<file path="config.mk">
export PLATFORM = ihp-sg13g2
export DESIGN_NAME = cosine_controller
export DESIGN_NICKNAME = d
export VERILOG_FILES = /design/src/rtl/cosine_pkg.sv /design/src/rtl/term_counter.sv /design/src/rtl/cosine_controller.sv
export SDC_FILE = /design/constraint.sdc
export NUM_CORES = 1
export LEC_CHECK = 0
export BUFFER_PORTS_ARGS = -buffer_cell sg13g2_buf_2
export CAP_MARGIN = 15
export CORE_ASPECT_RATIO = 1.5
export CORE_MARGIN = 30
export CORE_UTILIZATION = 44
export CTS_CLUSTER_SIZE = 5
export DETAILED_ROUTE_END_ITERATION = 10
export GPL_ROUTABILITY_DRIVEN = 0
export PLACE_DENSITY_LB_ADDON = 0.05
export REMOVE_ABC_BUFFERS = 1
export SLEW_MARGIN = 20
export SYNTH_ARGS = -nofsm -noshare
export SYNTH_HDL_FRONTEND = slang
export SYNTH_SLANG_ARGS = --single-unit
</file>
<file path="constraint.sdc">
create_clock -name clk -period 2.4 [get_ports clk]
set_input_delay 0 -clock clk [delete_from_list [all_inputs] [get_ports clk]]
set_output_delay 0 -clock clk [all_outputs]
set_load 0.01 [all_outputs]
</file>
<file path="src/rtl/cosine_pkg.sv">
// Shared definitions for the cosine/distance controller and its datapath.
// The state codes are the 3-bit values the datapath decodes directly.
package cosine_pkg;

  typedef enum logic [2:0] {
    ST_STANDBY    = 3'd0,
    ST_ALERT      = 3'd1,
    ST_START_CALC = 3'd2,
    ST_ACCUMULATE = 3'd3,
    ST_CALC_DIST  = 3'd4,
    ST_WAIT_DONE  = 3'd5
  } state_e;

  localparam int unsigned STATE_W    = 3;
  localparam int unsigned TERM_IDX_W = 4;
  localparam int unsigned WAIT_CNT_W = 8;

endpackage

</file>
<file path="src/rtl/term_counter.sv">
// Up-counter with synchronous clear, count enable and a terminal flag.
// Ports:
//   clk, rst_n  clock (rising edge), asynchronous active-low reset
//   clr         synchronous clear, has priority over en
//   en          increment by one
//   count       current count value
//   terminal    high while count == LAST
module term_counter #(
  parameter int unsigned CNT_W = 4,
  parameter int unsigned LAST  = 5
) (
  input  logic             clk,
  input  logic             rst_n,
  input  logic             clr,
  input  logic             en,
  output logic [CNT_W-1:0] count,
  output logic             terminal
);

  localparam logic [CNT_W-1:0] LAST_V = CNT_W'(LAST);

  always_ff @(posedge clk or negedge rst_n) begin
    if (!rst_n) begin
      count <= '0;
    end else if (clr) begin
      count <= '0;
    end else if (en) begin
      count <= count + CNT_W'(1);
    end
  end

  assign terminal = (count == LAST_V);

endmodule

</file>
<file path="src/rtl/cosine_controller.sv">
// Control FSM for the cosine/distance datapath. Accepts a start request,
// sequences Alert -> StartCalculation -> AccumulateTerms (N_TERMS cycles)
// -> CalculateDistance -> WaitDone, then captures the datapath distance and
// offers it on a valid/ready result port. WaitDone aborts after DONE_TIMEOUT
// cycles without dp_done.
// Ports:
//   clk, rst_n       clock (rising edge), asynchronous active-low reset
//   start_i          level start request, honoured only in StandBy with no pending result
//   start_ack        1-cycle pulse, high during Alert
//   state            3-bit state code to the datapath
//   term_idx         term index during AccumulateTerms, 0 otherwise
//   busy             state != StandBy (decoded, not registered)
//   dp_done          datapath done flag
//   dp_distance      datapath distance value
//   result_valid     result_distance holds an unconsumed result
//   result_ready     consumer accepts when result_valid & result_ready
//   result_distance  captured distance
//   timeout_err      1-cycle pulse after WaitDone expires without dp_done
module cosine_controller
  import cosine_pkg::*;
#(
  parameter int unsigned N_TERMS      = 6,
  parameter int unsigned WIDTH        = 16,
  parameter int unsigned DONE_TIMEOUT = 8
) (
  input  logic                  clk,
  input  logic                  rst_n,
  input  logic                  start_i,
  output logic                  start_ack,
  output logic [STATE_W-1:0]    state,
  output logic [TERM_IDX_W-1:0] term_idx,
  output logic                  busy,
  input  logic                  dp_done,
  input  logic [WIDTH-1:0]      dp_distance,
  output logic                  result_valid,
  input  logic                  result_ready,
  output logic [WIDTH-1:0]      result_distance,
  output logic                  timeout_err
);

  state_e state_q;
  state_e state_d;

  logic                  term_last;
  logic                  wait_last;
  logic [WAIT_CNT_W-1:0] wait_cnt_unused;

  logic ack_d;
  logic timeout_d;
  logic capture;

  // The term counter is held at zero outside AccumulateTerms and wraps back
  // to zero on the last term, so its count doubles as the term_idx output.
  term_counter #(
    .CNT_W (TERM_IDX_W),
    .LAST  (N_TERMS - 1)
  ) u_term_cnt (
    .clk      (clk),
    .rst_n    (rst_n),
    .clr      ((state_q != ST_ACCUMULATE) || term_last),
    .en       (state_q == ST_ACCUMULATE),
    .count    (term_idx),
    .terminal (term_last)
  );

  // Counts WaitDone cycles from zero; terminal marks the last allowed cycle.
  term_counter #(
    .CNT_W (WAIT_CNT_W),
    .LAST  (DONE_TIMEOUT - 1)
  ) u_wait_cnt (
    .clk      (clk),
    .rst_n    (rst_n),
    .clr      (state_q != ST_WAIT_DONE),
    .en       (1'b1),
    .count    (wait_cnt_unused),
    .terminal (wait_last)
  );

  always_comb begin
    state_d   = state_q;
    ack_d     = 1'b0;
    timeout_d = 1'b0;
    capture   = 1'b0;
    case (state_q)
      ST_STANDBY: begin
        // A pending result blocks the start, even if it is consumed this cycle.
        if (start_i && !result_valid) begin
          state_d = ST_ALERT;
          ack_d   = 1'b1;
        end
      end
      ST_ALERT:      state_d = ST_START_CALC;
      ST_START_CALC: state_d = ST_ACCUMULATE;
      ST_ACCUMULATE: begin
        if (term_last) begin
          state_d = ST_CALC_DIST;
        end
      end
      ST_CALC_DIST:  state_d = ST_WAIT_DONE;
      ST_WAIT_DONE: begin
        // dp_done on the final allowed cycle still wins over the timeout.
        if (dp_done) begin
          capture = 1'b1;
          state_d = ST_STANDBY;
        end else if (wait_last) begin
          timeout_d = 1'b1;
          state_d   = ST_STANDBY;
        end
      end
      default:       state_d = ST_STANDBY;
    endcase
  end

  always_ff @(posedge clk or negedge rst_n) begin
    if (!rst_n) begin
      state_q         <= ST_STANDBY;
      start_ack       <= 1'b0;
      timeout_err     <= 1'b0;
      result_valid    <= 1'b0;
      result_distance <= '0;
    end else begin
      state_q     <= state_d;
      start_ack   <= ack_d;
      timeout_err <= timeout_d;
      if (capture) begin
        result_valid    <= 1'b1;
        result_distance <= dp_distance;
      end else if (result_ready) begin
        result_valid <= 1'b0;
      end
    end
  end

  assign state = state_q;
  assign busy  = (state_q != ST_STANDBY);

endmodule

</file>
# Word level (Yosys, flattened, before mapping)
# Index checks and enable logic that the tools add are counted.
word_totals:
  regBits: 34
  latchBits: 0
  ramBits: 0
  rom_bits: 0
  elab_cells: 46
  memories: 0
op_classes:
  addsub: 2
  mul: 0
  div_mod_pow: 0
  magnitude_cmp: 0
  eq_ne: 12
  shifts: 0
  muxes: 17
  n_bitwise: 0
  reduce_logical: 8
ops:
  columns: ["op", "count"]
  rows:
  - ["$pmux 3 s6", 1]
  - ["$mux 3", 4]
  - ["$mux 1", 9]
  - ["$add 8x1->8 const B", 1]
  - ["$eq 8x3->1 const B", 1]
  - ["$mux 4", 2]
  - ["$mux 8", 1]
  - ["$eq 3x2->1 const B", 2]
  - ["$eq 3x3->1 const B", 2]
  - ["$ne 3x2->1 const B", 2]
  - ["$add 4x1->4 const B", 1]
  - ["$eq 4x3->1 const B", 1]
  - ["$ne 2x2->1 const B", 2]
  - ["$reduce_bool 2->1", 2]
  - ["$eq 3x1->1 const B", 1]
  - ["$logic_not 3->1", 1]
  - ["$ne 3x3->1 const B", 1]
  - ["$reduce_and 3->1", 1]
  - ["$reduce_bool 3->1", 1]
  - ["$logic_and 1x1->1", 1]
  - ["$logic_not 1->1", 1]
  - ["$logic_or 1x1->1", 1]

# Logic depth before layout (Yosys ltp)
# Gate-level depths: netlist of run 1.
logic_depth:
  depth_word: 4
  ltp_mapped: 4
  mapped_depth_nobuf: 4

# Hierarchy
# From an unflattened synthesis of run 1, not the netlist that was laid out.
unflattened:
  hier_cells: 122
  area_unflattened_um2: 2683.5
modules_own_cells:
  columns: ["mod", "instances", "cells_per_inst", "area_each_um2", "seq_area_each_um2"]
  rows:
  - ["cosine_controller", 1, 66, 1647.5, 1077.8]
  - ["term_counter at u_wait_cnt", 1, 39, 709.4, 391.9]
  - ["term_counter at u_term_cnt", 1, 17, 326.6, 196.0]

# Worst setup path after synthesis of run 1
# Ideal clock, no wire load.
synth_path:
  path_kind: "flip-flop to flip-flop"
  from: "reg state_q[2] (netlist: state[2])"
  to: "reg result_distance[0]"
  arrival_time_ps: 875
  setup_slack_ps: 1403
  stages_incl_launch_ff: 5
  synth_period_minus_slack_ps: 997
  cell_sequence: "dfrbpq_1 nand3b_1 nor2_2 buf_8 mux2_1"
synth_between:
  elab_chain_cells: 2
synth_rtl:
  columns: ["element", "line_no", "rtl"]
  rows:
  - ["start, declared", "cosine_controller.sv:41", "state_e state_q;"]
  - ["start signal, assigned", "cosine_controller.sv:122", "state_q <= state_d;"]
  - ["$eq 3x3->1", "cosine_controller.sv:84", "case (state_q)"]
  - ["$mux 1", "cosine_controller.sv:84", null]
  - ["end signal, assigned", "cosine_controller.sv:127", "result_distance <= dp_distance;"]
  - ["end, declared", "cosine_controller.sv:37", "output logic [WIDTH-1:0] result_distance,"]
# No other way between the ends.
# A chain may end at the register's enable or synchronous reset.

# Final worst setup path of run 1
layout_path:
  from: "reg state_q[1] (netlist: state[1])"
  to: "reg result_distance[2]"
# The elaborated chain is that of the path after synthesis.

==> results of run 1 <==
[sequential cells by signal, indices dropped and copies added, names as in the netlist]
register          count
result_distance      16
result_valid          1
start_ack             1
state                 3
timeout_err           1
u_term_cnt.count      4
u_wait_cnt.count      8
[cell usage in the layout (no fill, tap or decap), drive strengths merged]
master | netlist | routed
and4 | 1 | 1
nand3b | 2 | 2
nand2 | 6 | 6
or2 | 3 | 3
nor2 | 15 | 15
dfrbpq | 34 | 34
buf | 2 | 65
nand3 | 3 | 3
and2 | 1 | 1
mux2 | 17 | 17
xor2 | 6 | 6
o21ai | 1 | 1
nor3 | 6 | 6
inv | 2 | 8
xnor2 | 4 | 4
and3 | 1 | 1
or4 | 1 | 1
nand4 | 1 | 1
nor2b | 1 | 1
dlygate4sd3 | 0 | 20
nand2b | 3 | 3
a21o | 1 | 1
a22oi | 2 | 2
[area by class of cell]
| class | instances | area [um^2] |
|---|---|---|
| Clock buffer | 9 | 131 |
| Inverter | 2 | 10.9 |
| Fill cell | 280 | 2120 |
| Multi-Input combinational cell | 75 | 885 |
| Timing Repair Buffer | 76 | 818 |
| Clock inverter | 6 | 32.7 |
| Sequential cell | 34 | 1670 |
[worst min-delay path: cells and delay by family]
| family | cells | cell delay, ns |
|---|---|---|
| simple gates | 1 | 0.04 |
| buf+inv | 2 | 0.44 |
[worst max-delay path by stage]
| stage | start | endpoint |
|---|---|---|
| floorplan | state[2]$_DFFE_PN0P_ | result_distance[0]$_DFFE_PN0P_ |
| global placement | state[1]$_DFFE_PN0P_ | result_distance[3]$_DFFE_PN0P_ |
| detailed placement | state[1]$_DFFE_PN0P_ | result_distance[3]$_DFFE_PN0P_ |
| CTS | state[1]$_DFFE_PN0P_ | result_distance[3]$_DFFE_PN0P_ |
| global route | state[1]$_DFFE_PN0P_ | result_distance[5]$_DFFE_PN0P_ |
| finish | state[1]$_DFFE_PN0P_ | result_distance[2]$_DFFE_PN0P_ |
[power by group through the flow]
| stage | Clock (mW) | Sequential [mW] | Combinational, mW |
|---|---|---|---|
| floorplan | 0 | 1.10 | 0.136 |
| finish | 0.279 | 1.07 | 0.371 |
| detailed placement | 0 | 1.08 | 0.360 |
| global placement | 0 | 1.08 | 0.359 |
| CTS | 0.287 | 1.07 | 0.382 |
| global route | 0.309 | 1.08 | 0.412 |
[metal layers]
metal | track usage [%] | vias to the layer above | part of all wire (%)
Metal4 | 0 | 0 | 0.71
Metal5 | 0 | - | 0
Metal2 | 11.7 | 470 | 61
Metal3 | 5.73 | 8 | 38
Metal1 | - | 586 | -
[kinds of logic after synthesis]
kind of cell    Yosys count
flops                    34
mux                      17
buf+inv                   4
xor+xnor                 10
simple gates             44
compound gates            4
[through the flow]
| step | cell area, um^2 | total power [mW] | std cells |
|---|---|---|---|
| global placement | 3050 | 1.43 | 167 |
| detailed placement | 3050 | 1.44 | 167 |
| finish | 3540 | 1.72 | 202 |
| floorplan | 2560 | 1.24 | 111 |
| CTS | 3540 | 1.74 | 202 |
| global route | 3540 | 1.80 | 202 |
==> results.cfg, run 1 <==
[global_routing]
track_usage_pct = 4.17
grt_pass1_vias = 1175
grt_remaining_overflow = 0
antenna_found_initial = 0
grt_max_degree = 9
grt_pass1_wl_um = 8190

[floorplanning]
rows = 24
die_h_um = 154
ios = 48
die_x_um = 123
core_um2 = 5660
well_tap_count = 0
start_util_pct = 45.8
die_area_um2 = 18900

[timing]
rsz0062_at_grt = false
setup_violations = 0
worst_slack_ns = 0.902
whs_ns = 0.287
post-route-period-util_pct = 62.4
drv_slew = 0
slew_headroom_pct = 87.2
skew_ns = 0.00446
layout_min_cycle_time_ns = 1.50
hold_violations = 0
fanout_violations = 0
max_freq_mhz = 668
setup_tns_ns = 0
tightest_slew_ns = 0.322

[pwr]
pwr-share-clk_pct = 16.2
seqPwrFrac_pct = 62.2
power_switching_uw = 367
comb_power_share_pct = 21.6
switching_share_pct = 21.4
powerDensity_nw_per_um2 = 485
internal_power_mw = 1.35
peakVddDrop_v = 0.00279
p_leak_nw = 158

[finish]
final_util_pct = 62.6
nets = 219
syn2layout_area_growth_pct = 36.7
n_antenna_cell = 0
drive_gt1_share_pct = 28.7

[placed_design]
place_hpwl_um = 4140
port_buffers = 47
pre_cts_ws_ns = 0.864

[outcome]
outcome = finished, final reports clean

[yosys]
syn_area_um2 = 2590
synth.distinct_cells = 24
synth_flop_cell = dfrbpq_1
yosysTopAreaCell = dfrbpq_1
synth_area_leaders = dfrbpq_1, mux2_1, nor2_1
synth.area.mux_share_pct = 11.9
yosysMostFrequentCell = dfrbpq_1
synthSimpleGateAreaFrac_pct = 15.0
yosysWarnings = 1
avgSynthCellArea_um2 = 22.9
yosysSeqAreaShare_pct = 64.2
synth_comb_area_leader = simple AND/OR/NAND/NOR gates
synth_top_area_share_pct = 64.2
synth_compound_area_share_pct = 1.68
synthXorXnorAreaFrac_pct = 5.60
syn_inst = 113
ys_ff_latch = 34
synthTopCellsByCount = dfrbpq_1, mux2_1, nor2_1

[route]
postRouteAntennaNets = 0
wl_metal4_um = 38
drt-wirelength-per-cell_um = 26.7
drt-initial-drc-count = 53
wl_metal3_um = 2050
vias_per_cell = 5.27
firstDrtPassIters = 4
metal2_length_um = 3300
drt_wl_total_um = 5380
vias = 1064
drc_errors = 0

[worst_setup_path]
cp_cell_sequence = nand3b_1, nor2_2, buf_1, buf_1, mux2_1
r2r-start = state[1]$_DFFE_PN0P_
r2r_setup_slack_ns = 0.90
crit_slowest_cell = nand3b_1
cp_num_buf_inv = 2
crit_cells = 5
r2r.worst_path.cells = 5
worst_ep_arrival_time_ns = 1.60
r2r-end = result_distance[2]$_DFFE_PN0P_
crit_path_frequent_cell = buf_1
cp_slowest_stage_delay_ns = 0.33
cp_top_family = buffers and inverters
crit_required_ns = 2.50
cp_max_fo = 8
cp-start-kind = register
critical_path_class = register to register
endpoint_kind = register

[clock_tree]
clk_pin_slew_ns = 0.04
tritoncts = done
cts_root_buffer = buf_4
ctsResizeCount = 0
cts.sinks = 34
cts.path.max_buffers = 2
numCtsBuffers = 9
holdBufCountCts = 20
cts_setup_buffers = 0
htree_levels = 3
clkLatencyLatePin_ns = 0.22

[hold_path]
hold_path_class = input pin to register
worstHoldEndpoint = timeout_err$_DFF_PN0_
min_path_cells = 3
holdCritStartpoint = dp_done

[run]
maxCapViolations = 0
No activity file was read; power rests on OpenSTA's default activity.
==> inputs of run 2 (changes only) <==
==> constraint.sdc (replaced) <==
create_clock -name clk -period 1.45 [get_ports clk]
set_input_delay 0 -clock clk [delete_from_list [all_inputs] [get_ports clk]]
set_output_delay 0 -clock clk [all_outputs]
set_load 0.01 [all_outputs]
==> run 2 against run 1 <==
Non-clock buffer count is 1 higher. Clock power is 66% higher. Routed wire length rose by 3.6%. Hold slack improved by 0.0050 ns. Sequential share of layout area is 0.19 points lower. Sequential cell count is the same. Largest cell class unchanged.
==> results.cfg, run 2 (synthesis gave the netlist of run 1 again) <==
[pwr]
comb_power_share_pct = 21.8
p_leak_nw = 159
internal_power_mw = 2.24
peakVddDrop_v = 0.00283
seqPwrFrac_pct = 62.0
switching_share_pct = 21.5
powerDensity_nw_per_um2 = 801
total_power_mw = 2.85
power_switching_uw = 612
pwr-share-clk_pct = 16.3

[timing]
tightest_slew_ns = 0.289
slew_headroom_pct = 88.5
setup_violations = 0
max_freq_mhz = 916
hold_violations = 0
rsz0062_at_grt = false
worst_slack_ns = 0.358
whs_ns = 0.292
skew_ns = 0.00203
fanout_violations = 0
drv_slew = 0
post-route-period-util_pct = 75.3
setup_tns_ns = 0
layout_min_cycle_time_ns = 1.09

[worst_setup_path]
worst_ep_arrival_time_ns = 1.20
crit_required_ns = 1.56
cp_max_fo = 8
cp-start-kind = register
endpoint_kind = register
critical_path_class = register to register

[clock_tree]
cts.sinks = 34
clkLatencyLatePin_ns = 0.22
tritoncts = done
numCtsBuffers = 9
htree_levels = 3
ctsResizeCount = 0
cts_setup_buffers = 0
clk_pin_slew_ns = 0.04
cts.path.max_buffers = 2
cts_root_buffer = buf_4

[global_routing]
grt_remaining_overflow = 0
grt_pass1_vias = 1146
grt_max_degree = 9
track_usage_pct = 4.16
antenna_found_initial = 0
grt_pass1_wl_um = 8290

[floorplanning]
die_h_um = 154
die_x_um = 123
core_um2 = 5660
die_area_um2 = 18900
ios = 48
start_util_pct = 45.8
rows = 24
well_tap_count = 0

[route]
postRouteAntennaNets = 0
drc_errors = 0
drt_wl_total_um = 5580
drt-initial-drc-count = 71
vias = 1124
firstDrtPassIters = 4
vias_per_cell = 5.54
drt-wirelength-per-cell_um = 27.5

[finish]
largest_reg_flops = 16
nets = 220
syn2layout_area_growth_pct = 37.2
reg_top3 = result_distance (16), u_wait_cnt.count (8), u_term_cnt.count (4)
n_antenna_cell = 0
mostFrequentLayoutCell = buf_2
layout_common_cells = buf_2, dfrbpq_1, dlygate4sd3_1
largest-register = result_distance
drive_gt1_share_pct = 29.1

[hold_path]
hold_path_class = input pin to register

[placed_design]
port_buffers = 47
place_hpwl_um = 4290
pre_cts_ws_ns = 0.345

[outcome]
outcome = finished, final reports clean

[run]
maxCapViolations = 0
[run 2: cell types whose count changed in the layout (fill, tap and decap cells not counted), sizes merged]
| cell | previous run | this run |
|---|---|---|
| buf | 65 | 66 |
[run 2: worst max-delay path, cell delays in order (launching register included)]
cell and delay, ns:
dfrbpq_1 0.23, nand3b_1 0.16, nor2_2 0.21, buf_4 0.20, mux2_1 0.17
[run 2: routing by layer]
metal	wire (um)	vias to the layer above	GRT usage, %
Metal5	0	-	0
Metal3	2080	16	5.49
Metal2	3380	521	12.0
Metal1	-	587	-
Metal4	123	0	0
[run 2: timing repair]
item	in CTS	in global routing
hold buffers	20	0
hold endpoints to repair	23	0
endpoints found under the setup margin	0	0
[run 2: power groups by stage]
stage | clock network, mW | logic, mW | registers, mW
floorplan | 0 | 0.225 | 1.82
global placement | 0 | 0.593 | 1.78
detailed placement | 0 | 0.601 | 1.78
CTS | 0.475 | 0.640 | 1.77
global route | 0.514 | 0.692 | 1.79
finish | 0.464 | 0.621 | 1.77
[run 2: metrics by stage]
step                util [%]  cells  area [um^2]
global placement        54.2    168         3070
finish                  62.9    203         3560
detailed placement      54.2    168         3070
floorplan                  -    111         2560
CTS                     62.9    203         3560
global route            62.9    203         3560
[run 2: final cells by class]
| class | instances | area (um^2) |
|---|---|---|
| multi-input cells | 75 | 885 |
| clock inverters | 6 | 32.7 |
| flip-flops and latches | 34 | 1670 |
| clock buffers | 9 | 131 |
| fillers | 270 | 2100 |
| repair buffers | 77 | 833 |
| inverters | 2 | 10.9 |
[run 2: final timing paths]
kind                       cells after the start  slack [ns]                          start                               to
setup / recovery                               4        0.36           state[1]$_DFFE_PN0P_   result_distance[6]$_DFFE_PN0P_
setup reg to reg                               4        0.36           state[1]$_DFFE_PN0P_   result_distance[6]$_DFFE_PN0P_
min in group asynchronous                      2        0.35                          rst_n    u_wait_cnt.count[3]$_DFF_PN0_
hold reg to reg                                1        0.30  u_wait_cnt.count[0]$_DFF_PN0_    u_wait_cnt.count[0]$_DFF_PN0_
hold / removal                                 3        0.29                        dp_done            timeout_err$_DFF_PN0_
max in group asynchronous                      4        0.64                          rst_n  result_distance[13]$_DFFE_PN0P_
==> inputs of run 3 (changes only) <==
==> constraint.sdc (replaced) <==
create_clock -name clk -period 1.09 [get_ports clk]
set_input_delay 0 -clock clk [delete_from_list [all_inputs] [get_ports clk]]
set_output_delay 0 -clock clk [all_outputs]
set_load 0.01 [all_outputs]
==> run 3 against run 2 <==
Register-to-register slack lost 0.25 ns. Combinational power is 37% higher. Critical path depth is the same. Routed wire length decreased by 2.2%. Final cell count rose by 0.49%. Non-clock buffer count grew 1. Utilization up 0.58 points. Clock skew increased by 0.0011 ns. Sequential share of layout area is 0.43 points lower. Critical path type unchanged. Worst setup slack got worse by 0.25 ns. Die area stayed put.
==> results.cfg, run 3 (synthesis gave the netlist of run 1 again) <==
[floorplanning]
core_um2 = 5660
die_area_um2 = 18900
die_x_um = 123
well_tap_count = 0
die_h_um = 154
ios = 48
rows = 24
start_util_pct = 45.8

[route]
firstDrtPassIters = 4
vias_per_cell = 5.35
drt_wl_total_um = 5460
drt-initial-drc-count = 72
postRouteAntennaNets = 0
vias = 1092
drc_errors = 0
drt-wirelength-per-cell_um = 26.7

[clock_tree]
cts.sinks = 34
numCtsBuffers = 9
clk_pin_slew_ns = 0.04
cts_root_buffer = buf_4
clkLatencyLatePin_ns = 0.22
htree_levels = 3
tritoncts = done
cts.path.max_buffers = 2
ctsResizeCount = 0

[timing]
skew_ns = 0.00315
setup_tns_ns = 0
post-route-period-util_pct = 89.9
slew_headroom_pct = 88.4
rsz0062_at_grt = false
setup_violations = 0
max_freq_mhz = 1020
layout_min_cycle_time_ns = 0.979
fanout_violations = 0
drv_slew = 0
tightest_slew_ns = 0.292
hold_violations = 0

[pwr]
powerDensity_nw_per_um2 = 1060
total_power_mw = 3.81
p_leak_nw = 158
peakVddDrop_v = 0.00942

[hold_path]
hold_path_class = input pin to register

[finish]
syn2layout_area_growth_pct = 38.5
mostFrequentLayoutCell = buf_2
drive_gt1_share_pct = 29.4
reg_top3 = result_distance (16), u_wait_cnt.count (8), u_term_cnt.count (4)
nets = 221
n_antenna_cell = 0
final_util_pct = 63.4
largest_reg_flops = 16
fin_area_um2 = 3590
largest-register = result_distance
instances_no_fill = 204
layout_common_cells = buf_2, dfrbpq_1, dlygate4sd3_1

[placed_design]
dp_cells = 169
port_buffers = 47
place_area_um2 = 3100
place_hpwl_um = 4140

[worst_setup_path]
cp_max_fo = 8
cp_num_buf_inv = 1
cp_top_family = simple AND/OR/NAND/NOR gates
cp_cell_sequence = nand3b_1, nor2_2, buf_8, mux2_1
worst_ep_arrival_time_ns = 1.08
cp-start-kind = register
crit_required_ns = 1.19
critical_path_class = register to register
endpoint_kind = register
crit_slowest_cell = nor2_2
cp_slowest_stage_delay_ns = 0.23

[outcome]
outcome = finished, final reports clean

[global_routing]
grt_pass1_wl_um = 8260
track_usage_pct = 4.10
grt_max_degree = 9
antenna_found_initial = 0
grt_remaining_overflow = 0
grt_pass1_vias = 1180

[run]
maxCapViolations = 0
run 3: cell types whose count changed in the layout (fill, tap and decap cells not counted), sizes merged:
cell	before	now
buf	66	67
run 3: what timing repair did:
| item | CTS | global route |
|---|---|---|
| setup buffers | 0 | 0 |
| endpoints found under the setup margin | 0 | 0 |
| hold buffers | 19 | 1 |
| hold endpoints to repair | 21 | 4 |
run 3: power breakdown:
part | internal [mW] | total [mW] | switching [mW]
sequential | 2.19 | 2.33 | 0.138
combinational | 0.478 | 0.853 | 0.376
clock | 0.319 | 0.628 | 0.309
total | 2.99 | 3.81 | 0.823
run 3: layer usage:
layer | part of all wire [%] | wire (um) | global-route usage, % | up-vias
Metal2 | 59 | 3240 | 11.4 | 486
Metal1 | - | - | - | 593
Metal5 | 0 | 0 | 0 | -
Metal3 | 39 | 2130 | 5.73 | 13
Metal4 | 1.6 | 90 | 0 | 0
run 3: through the flow:
stage	worst slack, ns	hold WS [ns]
2_1_floorplan	-0.244	0.0587
3_3_place_gp	0.143	0.148
3_5_place_dp	0.111	0.149
4_1_cts	0.0960	0.00218
5_1_grt	0.0311	0.281
6_report	0.111	0.300
run 3: final cells by class:
cell class | count | area [um^2]
fillers | 270 | 2070
flip-flops and latches | 34 | 1670
multi-input cells | 75 | 885
repair buffers | 78 | 865
clock buffers | 9 | 131
clock inverters | 6 | 32.7
inverters | 2 | 10.9
run 3: path summary, 6_finish.rpt:
path / start / endpoint / slack (ns) / cells past startpoint
worst min-delay path: dp_done / timeout_err$_DFF_PN0_ / 0.30 / 3
worst max register to register: state[0]$_DFFE_PN0P_ / result_distance[5]$_DFFE_PN0P_ / 0.11 / 4
worst min register to register: u_wait_cnt.count[0]$_DFF_PN0_ / u_wait_cnt.count[0]$_DFF_PN0_ / 0.31 / 1
max in group asynchronous: rst_n / result_distance[1]$_DFFE_PN0P_ / 0.34 / 4
worst max-delay path: state[0]$_DFFE_PN0P_ / result_distance[5]$_DFFE_PN0P_ / 0.11 / 4
min in group asynchronous: rst_n / u_wait_cnt.count[1]$_DFF_PN0_ / 0.37 / 2
run 3: tightest hold or removal path: cells and delay by family:
kind,cells,cell delay [ns]
simple gates,1,0.04
buf+inv,2,0.44
